[src/rtl/cla_seq_adder_if.sv]
// Request/result bundle for cla_seq_adder.
// Optional macro: CLA_SEQ_OVF_EN adds the signed-overflow flag ovf.
//   start  requester -> adder   request, honoured only when the adder is idle or done
//   a, b   requester -> adder   operands, captured on the accepting edge
//   c_in   requester -> adder   carry-in, captured on the accepting edge
//   busy   adder -> requester   high while nibbles are being processed
//   done   adder -> requester   one-cycle result-valid pulse
//   sum    adder -> requester   result, held until the next accepted start
//   c_out  adder -> requester   carry out of the MSB, held with sum
//   ovf    adder -> requester   signed overflow, held with sum (optional)
interface cla_seq_adder_if #(
  parameter int unsigned WIDTH = 16
);
  logic             start;
  logic [WIDTH-1:0] a;
  logic [WIDTH-1:0] b;
  logic             c_in;
  logic             busy;
  logic             done;
  logic [WIDTH-1:0] sum;
  logic             c_out;
`ifdef CLA_SEQ_OVF_EN
  logic             ovf;

  modport master (
    output start, a, b, c_in,
    input  busy, done, sum, c_out, ovf
  );

  modport slave (
    input  start, a, b, c_in,
    output busy, done, sum, c_out, ovf
  );
`else
  modport master (
    output start, a, b, c_in,
    input  busy, done, sum, c_out
  );

  modport slave (
    input  start, a, b, c_in,
    output busy, done, sum, c_out
  );
`endif
endinterface

[src/rtl/cla_seq_adder.sv]
// Multi-cycle WIDTH-bit adder: operands are latched and fed one nibble per
// clock through a single 4-bit carry-lookahead stage, with the carry registered
// between nibbles and the sum assembled in a shift register.
// Optional macro: CLA_SEQ_OVF_EN enables the registered signed-overflow output.
// Ports:
//   clk   in  rising-edge clock
//   rst   in  synchronous active-high reset
//   bus   slave side of cla_seq_adder_if (start/a/b/c_in in; busy/done/sum/c_out[/ovf] out)
module cla_seq_adder #(
  parameter int unsigned WIDTH = 16
) (
  input  logic            clk,
  input  logic            rst,
  cla_seq_adder_if.slave  bus
);

  localparam int unsigned NIBBLES = WIDTH / 4;
  localparam int unsigned CNT_W   = (NIBBLES > 1) ? $clog2(NIBBLES) : 1;

  generate
    if ((WIDTH % 4) != 0 || WIDTH < 8) begin : g_bad_width
      $error("cla_seq_adder: WIDTH must be a multiple of 4 and >= 8");
    end
  endgenerate

  typedef enum logic [1:0] {
    IDLE = 2'd0,
    RUN  = 2'd1,
    DONE = 2'd2
  } state_t;

  state_t             state;
  logic [CNT_W-1:0]   nib_cnt;
  logic [WIDTH-1:0]   a_sh;
  logic [WIDTH-1:0]   b_sh;
  logic [WIDTH-1:0]   sum_sh;
  logic               carry_q;
  logic               busy_q;
  logic               done_q;
  logic [WIDTH-1:0]   sum_q;
  logic               c_out_q;
`ifdef CLA_SEQ_OVF_EN
  logic               ovf_q;
`endif

  // 4-bit carry-lookahead stage on the current low nibble
  logic [3:0] cla_g;
  logic [3:0] cla_p;
  logic [3:0] cla_c;
  logic [3:0] cla_s;

  always_comb begin
    cla_g = a_sh[3:0] & b_sh[3:0];
    cla_p = a_sh[3:0] ^ b_sh[3:0];
    cla_c[0] = cla_g[0] | (cla_p[0] & carry_q);
    cla_c[1] = cla_g[1] | (cla_p[1] & cla_g[0]) | (cla_p[1] & cla_p[0] & carry_q);
    cla_c[2] = cla_g[2] | (cla_p[2] & cla_g[1]) | (cla_p[2] & cla_p[1] & cla_g[0])
             | (cla_p[2] & cla_p[1] & cla_p[0] & carry_q);
    cla_c[3] = cla_g[3] | (cla_p[3] & cla_g[2]) | (cla_p[3] & cla_p[2] & cla_g[1])
             | (cla_p[3] & cla_p[2] & cla_p[1] & cla_g[0])
             | (cla_p[3] & cla_p[2] & cla_p[1] & cla_p[0] & carry_q);
    cla_s = cla_p ^ {cla_c[2:0], carry_q};
  end

  // Next partial sum: new nibble enters from the MSB end
  logic [WIDTH-1:0] sum_next;
  assign sum_next = {cla_s, sum_sh[WIDTH-1:4]};

  // Control FSM with registered outputs
  always_ff @(posedge clk) begin
    if (rst) begin
      state   <= IDLE;
      nib_cnt <= '0;
      a_sh    <= '0;
      b_sh    <= '0;
      sum_sh  <= '0;
      carry_q <= 1'b0;
      busy_q  <= 1'b0;
      done_q  <= 1'b0;
      sum_q   <= '0;
      c_out_q <= 1'b0;
`ifdef CLA_SEQ_OVF_EN
      ovf_q   <= 1'b0;
`endif
    end else begin
      case (state)
        IDLE, DONE: begin
          done_q <= 1'b0;
          if (bus.start) begin
            state   <= RUN;
            busy_q  <= 1'b1;
            nib_cnt <= '0;
            a_sh    <= bus.a;
            b_sh    <= bus.b;
            carry_q <= bus.c_in;
          end else begin
            state <= IDLE;
          end
        end

        RUN: begin
          sum_sh  <= sum_next;
          carry_q <= cla_c[3];
          a_sh    <= a_sh >> 4;
          b_sh    <= b_sh >> 4;
          if (nib_cnt == CNT_W'(NIBBLES - 1)) begin
            state   <= DONE;
            busy_q  <= 1'b0;
            done_q  <= 1'b1;
            nib_cnt <= '0;
            sum_q   <= sum_next;
            c_out_q <= cla_c[3];
`ifdef CLA_SEQ_OVF_EN
            // carry into the MSB differs from carry out of it
            ovf_q   <= cla_c[2] ^ cla_c[3];
`endif
          end else begin
            nib_cnt <= nib_cnt + CNT_W'(1);
          end
        end

        default: begin
          state  <= IDLE;
          busy_q <= 1'b0;
          done_q <= 1'b0;
        end
      endcase
    end
  end

  assign bus.busy  = busy_q;
  assign bus.done  = done_q;
  assign bus.sum   = sum_q;
  assign bus.c_out = c_out_q;
`ifdef CLA_SEQ_OVF_EN
  assign bus.ovf   = ovf_q;
`endif

endmodule

[src/flat_wrapper.sv]
// flat-port wrapper written by rule: the top's interface ports become plain ports
module cla_seq_adder_flat 
#(
  parameter int unsigned WIDTH = 16
)
  (clk, rst, bus_start, bus_a, bus_b, bus_c_in, bus_busy, bus_done, bus_sum, bus_c_out);
  cla_seq_adder_if #(.WIDTH(WIDTH)) bus_i ();
  input  logic clk;
  input  logic rst;
  input wire logic [$bits(bus_i.start)-1:0] bus_start;
  input wire logic [$bits(bus_i.a)-1:0] bus_a;
  input wire logic [$bits(bus_i.b)-1:0] bus_b;
  input wire logic [$bits(bus_i.c_in)-1:0] bus_c_in;
  output wire logic [$bits(bus_i.busy)-1:0] bus_busy;
  output wire logic [$bits(bus_i.done)-1:0] bus_done;
  output wire logic [$bits(bus_i.sum)-1:0] bus_sum;
  output wire logic [$bits(bus_i.c_out)-1:0] bus_c_out;
  assign bus_i.start = bus_start;
  assign bus_i.a = bus_a;
  assign bus_i.b = bus_b;
  assign bus_i.c_in = bus_c_in;
  assign bus_busy = bus_i.busy;
  assign bus_done = bus_i.done;
  assign bus_sum = bus_i.sum;
  assign bus_c_out = bus_i.c_out;
  cla_seq_adder #(.WIDTH(WIDTH)) u_core (.clk(clk), .rst(rst), .bus(bus_i));
endmodule
[config.mk]
export PLATFORM = asap7
export DESIGN_NAME = cla_seq_adder_flat
export DESIGN_NICKNAME = d
export VERILOG_FILES = /design/src/rtl/cla_seq_adder_if.sv /design/src/rtl/cla_seq_adder.sv /design/src/flat_wrapper.sv
export SDC_FILE = /design/constraint.sdc
export NUM_CORES = 1
export LEC_CHECK = 0
export ABC_AREA = 1
export BUFFER_PORTS_ARGS = -buffer_cell BUFx2_ASAP7_75t_R
export CORE_MARGIN = 0.75
export CORE_UTILIZATION = 57
export CORNER = TC
export CTS_BUF_LIST = BUFx16f_ASAP7_75t_R
export CTS_CLUSTER_DIAMETER = 8
export CTS_CLUSTER_SIZE = 30
export DETAILED_ROUTE_END_ITERATION = 7
export GPL_ROUTABILITY_DRIVEN = 0
export GPL_TIMING_DRIVEN = 1
export PLACE_DENSITY = 0.8
export SYNTH_ARGS = -nofsm -noshare
export SYNTH_HDL_FRONTEND = slang
export SYNTH_SLANG_ARGS = --single-unit
[constraint.sdc]
# times in ps, capacitances in fF
create_clock -name clk -period 320 [get_ports clk]
set_input_delay 16 -clock clk [delete_from_list [all_inputs] [get_ports clk]]
set_output_delay 16 -clock clk [all_outputs]
set_load 3 [all_outputs]
Yosys cells after proc, flatten, opt, wreduce, memory -nomap -nowiden
Index checks and enable logic that the tools add are counted.
{ "totals": {"latch_bits": 0, "mem_bits_rw": 0, "mem_bits_ro": 0, "input_bits": 36, "elab_cells": 68, "memories": 0, "ff_bits": 72} }
{ "op_classes": {"eq_ne": 5, "n_shift": 0, "n_div": 0, "n_lt_le_gt_ge": 0, "mux": 15, "n_bitwise": 30, "n_addsub": 1, "n_reduce_logical": 7, "mul": 0} }
{ "op_table": {"columns": ["op", "count"], "rows": [
  ["$pmux W16 S2", 2],
  ["$mux W16", 2],
  ["$and A1 B1 Y1", 16],
  ["$or A1 B1 Y1", 10],
  ["$pmux W2 S2", 2],
  ["$xor A4 B4 Y4", 2],
  ["$mux W2", 3],
  ["$reduce_and A2 Y1", 3],
  ["$and A4 B4 Y4", 1],
  ["$eq A2 B2 Y1 const B", 2],
  ["$mux W1", 4],
  ["$pmux W1 S2", 2],
  ["$reduce_or A2 Y1", 2],
  ["$add A2 B1 Y2 const B", 1],
  ["$eq A2 B1 Y1 const B", 1],
  ["$logic_not A2 Y1", 1],
  ["$ne A2 B1 Y1 const B", 1],
  ["$ne A2 B2 Y1 const B", 1],
  ["$reduce_bool A2 Y1", 1],
  ["$not A1 Y1", 1]
]} }

Depth between registers and ports, before layout
Gate-level depths: netlist (run 1).
{ "logic_depth": {"ltp_word": 7, "ltp_mapped": 7, "ltp_nobuf": 7} }

Least setup slack after synthesis (run 1)
OpenSTA, ideal clock, no wires.
{ "synth_timing": {"path_type": "flip-flop to flip-flop", "start": "reg u_core.b_sh[0]", "end": "reg u_core.sum_sh[13]", "n_path_buf": 0, "arrival_ps": 212.8, "path_stages_with_launch": 6, "path_slack_ps": 88.2, "setup_ps": 19.0, "path_cell_list": "DFFHQNx1 > INVx1 > FAx1 > FAx1 > OA21x2 > OA21x2"} }
{ "synth_between": {"elab_chain_cells": 4, "elab_cells_between_ends": 5, "classes_between": "5 x bitwise"} }
{ "synth_lines": {"columns": ["element", "line_no", "rtl"], "rows": [
  ["start, declared", "cla_seq_adder.sv:35", "logic [WIDTH-1:0] b_sh;"],
  ["start signal, assigned", "cla_seq_adder.sv:94", "b_sh <= bus.b;"],
  ["start signal, assigned", "cla_seq_adder.sv:105", "b_sh <= b_sh >> 4;"],
  ["$xor A4 B4 Y4", "cla_seq_adder.sv:54", "cla_p = a_sh[3:0] ^ b_sh[3:0];"],
  ["$and A1 B1 Y1", "cla_seq_adder.sv:55", "cla_c[0] = cla_g[0] | (cla_p[0] & carry_q);"],
  ["$or A1 B1 Y1 (*)", "cla_seq_adder.sv:55", null],
  ["$xor A4 B4 Y4 (*)", "cla_seq_adder.sv:62", "cla_s = cla_p ^ {cla_c[2:0], carry_q};"],
  ["net u_core.cla_s[1]", "cla_seq_adder.sv:50", "logic [3:0] cla_s;"],
  ["end signal, assigned", "cla_seq_adder.sv:102", "sum_sh <= sum_next;"],
  ["end, declared", "cla_seq_adder.sv:36", "logic [WIDTH-1:0] sum_sh;"]
]} }
Mark *: on every way through the listed nets, which the timed path passes. The rest lies on a longest branch.
A chain may end at the register's enable or synchronous reset.

Worst setup path in the final report (run 1)
{ "layout_timing": {"start": "reg u_core.state[0]", "end": "reg u_core.b_sh[2]"} }
{ "layout_between": {"elab_chain_cells": 4, "elab_cells_between_ends": 8, "classes_between": "3 x eq/ne; 1 x mux; 4 x reduce/logical"} }
{ "layout_lines": {"columns": ["element", "line_no", "rtl"], "rows": [
  ["start, declared", "cla_seq_adder.sv:32", "state_t state;"],
  ["start signal, assigned", "cla_seq_adder.sv:72", "state <= IDLE;"],
  ["start signal, assigned", "cla_seq_adder.sv:90", "state <= RUN;"],
  ["start signal, assigned", "cla_seq_adder.sv:97", "state <= IDLE;"],
  ["$eq A2 B2 Y1 / $logic_not A2 Y1 (equally long branches)", "cla_seq_adder.sv:86", "case (state)"],
  ["$reduce_or A2 Y1", "cla_seq_adder.sv:86", null],
  ["$ne A2 B2 Y1 (no line) / $reduce_bool A2 Y1 (equally long branches)", null, null],
  ["$reduce_and A2 Y1 (no line)", null, null]
]} }
Parallel ways exist; a longest one is shown, timed or not.

==> run metrics, run 1 <==
outcome=finished clean; insertion delay of the later-clocked pin in the worst-skew pair=approximately 48 ps; number of buffers created by CTS=9; CP Data Arrival Time=just over 300 ps; synthesized-area fraction occupied by adder cells=less than 1%; static power due to leakage=roughly 0.048 uW; Slowest-stage cell, CP=DFFHQNx1_ASAP7_75t_R; synthesized-area fraction occupied by ao, oa, aoi and oai cells=30.1%; Cell Pwr Density=~13,000 mW/mm2; largest net degree at the start of global routing=44; share of cells above drive strength 1=between 30 and 40%; antenna diode count=0; global route total overflow=0; CP Capture Type=register; full die area=between 100 and 150 um2; Max IR drop VDD=a little under 5000 uV; critical path, cell by cell=NAND2x2 -> INVx2 -> BUFx3 -> OR3x1 -> AOI21x1; number of top-level pins=55; core outline area=around 77 um2; number of failing hold endpoints at the final stage=0; area of the mapped netlist=between 40 and 50 um2; Syn Nets=between 300 and 400; DRT Wirelength=~760 um; worst clock skew on the final layout=5.06 ps; Worst Max-Slew Pin Slew=around 160 ps; cell at the root of the clock tree=BUFx16f_ASAP7_75t_R; Final Critical Period=between 200 and 300 ps; Tot GR Track Use=under 10%; setup-violating endpoint count in the final report=0; Crit Path Max Fanout=28; Gate Count Post-Synth=around 330; worst min path class=primary input to register; number of fillers in the final layout=between 300 and 400; 1st-iter DRT viols=32; DR vias/cell=~6.4; CP max stage delay=between 60 and 70 ps; RSZ-0062 raised after global routing=false; dpl cells=430; clock tree from TritonCTS=built; width of the chip=just over 10 um; antenna violation net count after detailed routing=0; number of port buffers=54; critical path required time=346 ps; Seq cells post-synth=68; yosys synthesis warning count=1; Detail Placement HPWL=around 520 um; synthesized-area fraction occupied by and/or/nand/nor cells=between 10% and 20%; synthesis-to-finish area growth=22.1%; Die Y=between 10 and 15 um; DR vias=slightly above 3,000; Mapped Avg Cell Area=~0.14 um2; wire length of the first global-routing pass=1320 um; count of cell types in the netlist=25; start-to-end type of the worst setup path=register to register; Fmax=3.58 GHz; drc violations=0; deepest clock path buffer count=2; cell row count=32; max-cap viol count=0; Clock Sink Count=slightly below 70; vias in the first global route=around 2,900; register area share after synthesis=~44%; clock input transition at the sequential cells of the worst setup and hold paths=~11 ps; parity-gate share of the synthesized area counting xor and xnor cells=less than 1%; largest family of logic cells by synthesized area=compound AO/OA/AOI/OAI gates; starting density of the core=roughly three fifths; CTS H-tree lvls=3; CP startpoint kind=register; Slew headroom=between 50% and 60%; # nets final=439; pins over their slew limit=0; final setup TNS=0 ps; count of non-filler cells in the finished layout=470; detailed-routing iteration count for the pre-antenna-repair pass=4; drt wl/cell=between 1.5 and 2 um; post-CTS repair timing setup buffer count=0; part of the cycle the worst path needs=a little under 90%
## critical path, delay by kind of cell, from the launching register on
kind            cells  cell delay [ps]
compound gates      1               13
simple gates        2               91
flops               1               70
buf+inv             2               73
## sequential cells by signal (all words and copies together), names as in the netlist
name              flops
u_core.bus.busy       1
u_core.bus.c_out      1
u_core.carry_q        1
u_core.state          2
u_core.bus.sum       16
u_core.b_sh          16
u_core.a_sh          16
u_core.sum_sh        12
u_core.bus.done       1
u_core.nib_cnt        2
## timing repair
action                                  4_1_cts  5_1_grt
endpoints found under the setup margin        0        0
gates resized for setup                       0        0
hold buffers                                 24        0
endpoints found under the hold margin        24        0
## through the flow
| step | setup WS (ps) | instance area (um2) | total power [uW] | hold slack (ps) | utilization [%] |
|---|---|---|---|---|---|
| 2_1_floorplan | 88.2 | 45.0 | 364 | 22.3 | - |
| 3_3_place_gp | 58.7 | 49.0 | 373 | 40.8 | 64.1 |
| 3_5_place_dp | 54.7 | 49.0 | 374 | 41.3 | 64.1 |
| 4_1_cts | 48.0 | 55.0 | 739 | 6.82 | 71.8 |
| 5_1_grt | 32.9 | 55.0 | 753 | 5.10 | 71.8 |
| 6_report | 41.0 | 55.0 | 737 | 6.14 | 71.8 |
## cell type report
type | instances | area (um2) | share of cell area, %
flip-flops and latches | 68 | 19.8 | 36.1
inverters | 60 | 2.74 | 4.99
repair buffers | 83 | 6.18 | 11.2
multi-input cells | 179 | 20.2 | 36.7
clock buffers | 11 | 3.53 | 6.42
well taps | 64 | 1.87 | 3.40
clock inverters | 5 | 0.642 | 1.17
## cell usage in the layout, fill, tap and decap left out
cell type and count:
BUFx6f_ASAP7_75t_R 1, XOR2x2_ASAP7_75t_R 1, CKINVDCx5p33_ASAP7_75t_R 1, AOI21x1_ASAP7_75t_R 43, AND2x2_ASAP7_75t_R 2, OAI22x1_ASAP7_75t_R 12
NOR2x1_ASAP7_75t_R 6, INVx1_ASAP7_75t_R 54, BUFx3_ASAP7_75t_R 4, NAND2x2_ASAP7_75t_R 5, DFFHQNx1_ASAP7_75t_R 68, INVx5_ASAP7_75t_R 2
FAx1_ASAP7_75t_R 2, INVx2_ASAP7_75t_R 7, NAND2x1_ASAP7_75t_R 25, OR3x1_ASAP7_75t_R 5, INVx4_ASAP7_75t_R 1, BUFx16f_ASAP7_75t_R 11
BUFx2_ASAP7_75t_R 78, OA21x2_ASAP7_75t_R 13, AO21x1_ASAP7_75t_R 18, AND3x1_ASAP7_75t_R 16, NOR2x2_ASAP7_75t_R 3, XNOR2x2_ASAP7_75t_R 1
OAI21x1_ASAP7_75t_R 2, AOI22x1_ASAP7_75t_R 25
## cell families after synthesis
group | count (synthesis)
DFF | 68
xor gates and xnor gates | 2
and+or+nand+nor | 62
buffers and inverters | 82
adders and majority gates | 2
AOI/OAI and AO/OA | 113
## worst paths after layout
path | start | to | slack (ps) | cells after the start
hold reg to reg | u_core.bus.sum[2] | u_core.bus.sum[2] | 51 | 1
setup reg to reg | u_core.state[0] | u_core.b_sh[2] | 41 | 5
setup / recovery | u_core.state[0] | u_core.b_sh[2] | 41 | 5
hold / removal | bus_b[14] | u_core.b_sh[14] | 6 | 3
## Yosys cell counts, drive strengths merged
cell type | instances | share of area, %
XNOR2 | 1 | 0.36
DFFHQN | 68 | 44
XOR2 | 1 | 0.36
OA21 | 13 | 2.9
INV | 60 | 6.1
OAI21 | 2 | 0.52
FA | 2 | 0.91
AND2 | 2 | 0.39
AO21 | 18 | 3.5
AOI22 | 25 | 8.1
BUF | 22 | 5.1
AOI21 | 43 | 11
NOR2 | 9 | 2.1
AND3 | 16 | 3.1
OAI22 | 12 | 3.9
OR3 | 5 | 0.97
NAND2 | 30 | 6.5
## report_power, final
part / switching [uW] / total [uW] / leakage [uW] / internal, uW
sequential: 8.90 / 282 / 0.0151 / 273
combinational: 55.2 / 91.4 / 0.0266 / 36.1
clock: 122 / 364 / 0.00613 / 242
total: 186 / 737 / 0.0479 / 551
## metal layers
layer  share of wire (%)  track usage, %  vias up  routed length, um
M7                     0               0        -                  0
M3                    50            18.3      154                375
M4                   7.7            2.64       37                 58
M5                   2.5            2.76        0                 19
M6                     0               0        0                  0
M1                     -               -     1219                  -
M2                    40            21.5     1608                304
No activity file was read; power rests on OpenSTA's default activity.
==> run 2, diff against run 1 <==
- BUFFER_PORTS_ARGS: -buffer_cell BUFx2_ASAP7_75t_R -> unset
- CORE_UTILIZATION: 57 -> 62
- DONT_BUFFER_PORTS: unset -> 1
- PLACE_DENSITY: 0.8 -> 0.79
- clock period: 320 -> 330 ps (I/O delays scaled with it)
==> run 2 against run 1 <==
Sequential power decreased by 3%. Register-to-register slack improved by 23 ps. Via count fell by 3.4%. Count of clock-buffer cells in the layout down 1. Die area decreased by 6.9%. Combinational power decreased by 1%. Highest routed layer unchanged. Critical path type unchanged. Sequential share of layout area rose by 1.4 points. Routed wire length decreased by 0.79%. Global-route usage increased by 0.57 points. Critical endpoint is now u_core.a_sh[1].
==> run metrics, run 2 (same netlist as run 1, synthesis figures left out) <==
vias in the first global route=2,946 (unchanged); clock input transition at the sequential cells of the worst setup and hold paths=11 ps (about the same); final setup TNS=0 ps (unchanged); DR vias/cell=6.53 (+1.7%); width of the chip=10.0 um (-3.5%); CP Capture Type=register; drt wl/cell=1.68 um (+4.5%); M2 Routed Length=283 um (-6.9%); Worst Max-Slew Pin Slew=237 ps (+79.3 ps); CP startpoint kind=register; antenna violation net count after detailed routing=0 (unchanged); Detail Placement HPWL=478 um (-7.9%); critical path required time=354 ps (+9 ps); worst clock skew on the final layout=4.30 ps (-0.763 ps); post-layout worst setup margin=64.4 ps (+23.4 ps); 1st-iter DRT viols=41 (+28%); total power of the final layout=699 uW (-5.2%); Max IR drop VDD=4740 uV (-3.3%); wire length of the first global-routing pass=1250 um (-5.0%); part of the cycle the worst path needs=80.5% (-6.7 points); start-to-end type of the worst setup path=register to register; wire length on M3=368 um (-1.9%); CP max stage delay=59 ps (-10 ps); Final Critical Period=266 ps (-13.4 ps); drc violations=0 (unchanged); Die Y=10.0 um (-3.5%); # nets final=417 (-5.0%); Clock Sink Count=68 (unchanged); DR vias=2,914 (-3.4%); worst min path class=primary input to register; full die area=100 um2 (-6.9%); critical register-to-register path endpoint=u_core.a_sh[1]; Resized Gates After CTS=0 (unchanged); min-delay src=rst; Slowest-stage cell, CP=DFFHQNx1_ASAP7_75t_R; starting density of the core=63.4% (+4.6 points); global route total overflow=0 (unchanged); outcome=finished clean; pins over their slew limit=0 (unchanged); Fmax=3.76 GHz (+5.1%); crit path from=u_core.state[0]; setup-violating endpoint count in the final report=0 (unchanged); Cell Pwr Density=13,200 mW/mm2 (-1.4%); Slew headroom=26.0% (-25 points); number of buffers created by CTS=9 (unchanged); cell row count=31 (-3.1%); Tot GR Track Use=9.87% (+0.57 points); final core utilization=74.5% (+2.7 points); worst hold path stage count=2 (-1); crit-path leading delay family=simple AND/OR/NAND/NOR gates; top library cells by usage in the layout, fill and taps aside=DFFHQNx1_ASAP7_75t_R (68), BUFx2_ASAP7_75t_R (57), INVx1_ASAP7_75t_R (54); RSZ-0062 raised after global routing=false; share of cells above drive strength 1=28.1% (-3.9 points); number of failing hold endpoints at the final stage=0 (unchanged); clock tree from TritonCTS=built; dpl cells=373 (-13%); CTS H-tree lvls=3 (unchanged); proportion of total power due to net switching=26.0% (+0.78 points); pre-CTS setup slack=72.8 ps (+18.1 ps); DRT Wirelength=751 um (-0.79%); insertion delay of the later-clocked pin in the worst-skew pair=47 ps (about the same); portion of total power attributed to sequential cells=39.1% (+0.9 points); Comb pwr share=12.9% (+0.5 points); largest net degree at the start of global routing=44 (unchanged); number of port buffers=0 (-100%); deepest clock path buffer count=2 (unchanged); hold worst-path end=u_core.a_sh[12]; Crit path buffers/inverters=2 (unchanged); count of non-filler cells in the finished layout=446 (-5.1%); most common cell after layout, fill and taps aside=DFFHQNx1_ASAP7_75t_R; Crit Path Max Fanout=28 (unchanged); WL M4=70 um (+21%); max-cap viol count=0 (unchanged); antenna diode count=0 (unchanged); Register-to-Register Setup Slack=64 ps (+23 ps); R2R Path Start=u_core.state[0]; critical path, cell by cell=NAND2x2 -> INVx2 -> BUFx3 -> OR3x1 -> AOI21x1; cell count of the worst reg-to-reg path=5 (unchanged); cell-internal power=517 uW (-6.1%); number of top-level pins=55 (unchanged); CP Data Arrival Time=290 ps (-15 ps); cell at the root of the clock tree=BUFx16f_ASAP7_75t_R; switching component of the power=182 uW (-2.2%); number of fillers in the final layout=346 (-13%); core outline area=71.0 um2 (-7.3%); clock group share of total power=48.0% (-1.4 points); static power due to leakage=0.0454 uW (-5.2%); synthesis-to-finish area growth=17.4%; detailed-routing iteration count for the pre-antenna-repair pass=2 (-2)
[run 2: metal layers]
layer / GRT usage, % / share of wire, % / vias up
M7: 0 / 0 / -
M6: 0 / 0 / 0
M3: 19.6 / 49 / 143
M5: 4.09 / 3.9 / 0
M4: 3.47 / 9.3 / 38
M2: 21.1 / 38 / 1558
M1: - / - / 1175
[run 2: timing repair]
item                                   CTS  global route
endpoints found under the hold margin   50             0
setup buffers                            0             0
hold buffers                            57             0
[run 2: cell type report]
type / instances / area, um2 / area share (%)
timing repair buffer: 61 / 4.56 / 8.63
clock inverter: 6 / 0.539 / 1.02
sequential: 68 / 19.8 / 37.5
clock buffer: 10 / 3.21 / 6.07
tap: 62 / 1.81 / 3.42
multi-input combinational: 179 / 20.2 / 38.2
inverter: 60 / 2.74 / 5.19
[run 2: worst max-delay path by stage]
stage          depth (start not counted)           endpoint  slack [ps]
2_1_floorplan                          5  u_core.sum_sh[13]          98
3_5_place_dp                           6     u_core.carry_q          73
6_report                               5     u_core.a_sh[1]          64
5_1_grt                                7    u_core.bus.done          58
3_3_place_gp                           6     u_core.carry_q          77
4_1_cts                                6    u_core.b_sh[10]          72
[run 2: worst reg2reg max path, stage by stage, from the launching register on]
cell                  delay [ps]
DFFHQNx1_ASAP7_75t_R          59
NAND2x2_ASAP7_75t_R           37
INVx2_ASAP7_75t_R             20
BUFx3_ASAP7_75t_R             53
OR3x1_ASAP7_75t_R             58
AOI21x1_ASAP7_75t_R           14
[run 2: per-stage QoR]
stage          hold slack (ps)  cell area, um2
2_1_floorplan             22.8            45.0
3_3_place_gp              19.2            45.0
3_5_place_dp              17.4            45.0
4_1_cts                   3.76            52.9
5_1_grt                   3.40            52.9
6_report                  3.91            52.9
[run 2: power by group through the flow]
| stage | combinational, uW | sequential, uW | clock (uW) |
|---|---|---|---|
| finish | 90.2 | 273 | 336 |
| global route | 94.5 | 274 | 345 |
| CTS | 89.6 | 273 | 337 |
| detailed placement | 70.1 | 279 | 0 |
| global placement | 69.4 | 279 | 0 |
| floorplan | 74.8 | 278 | 0 |
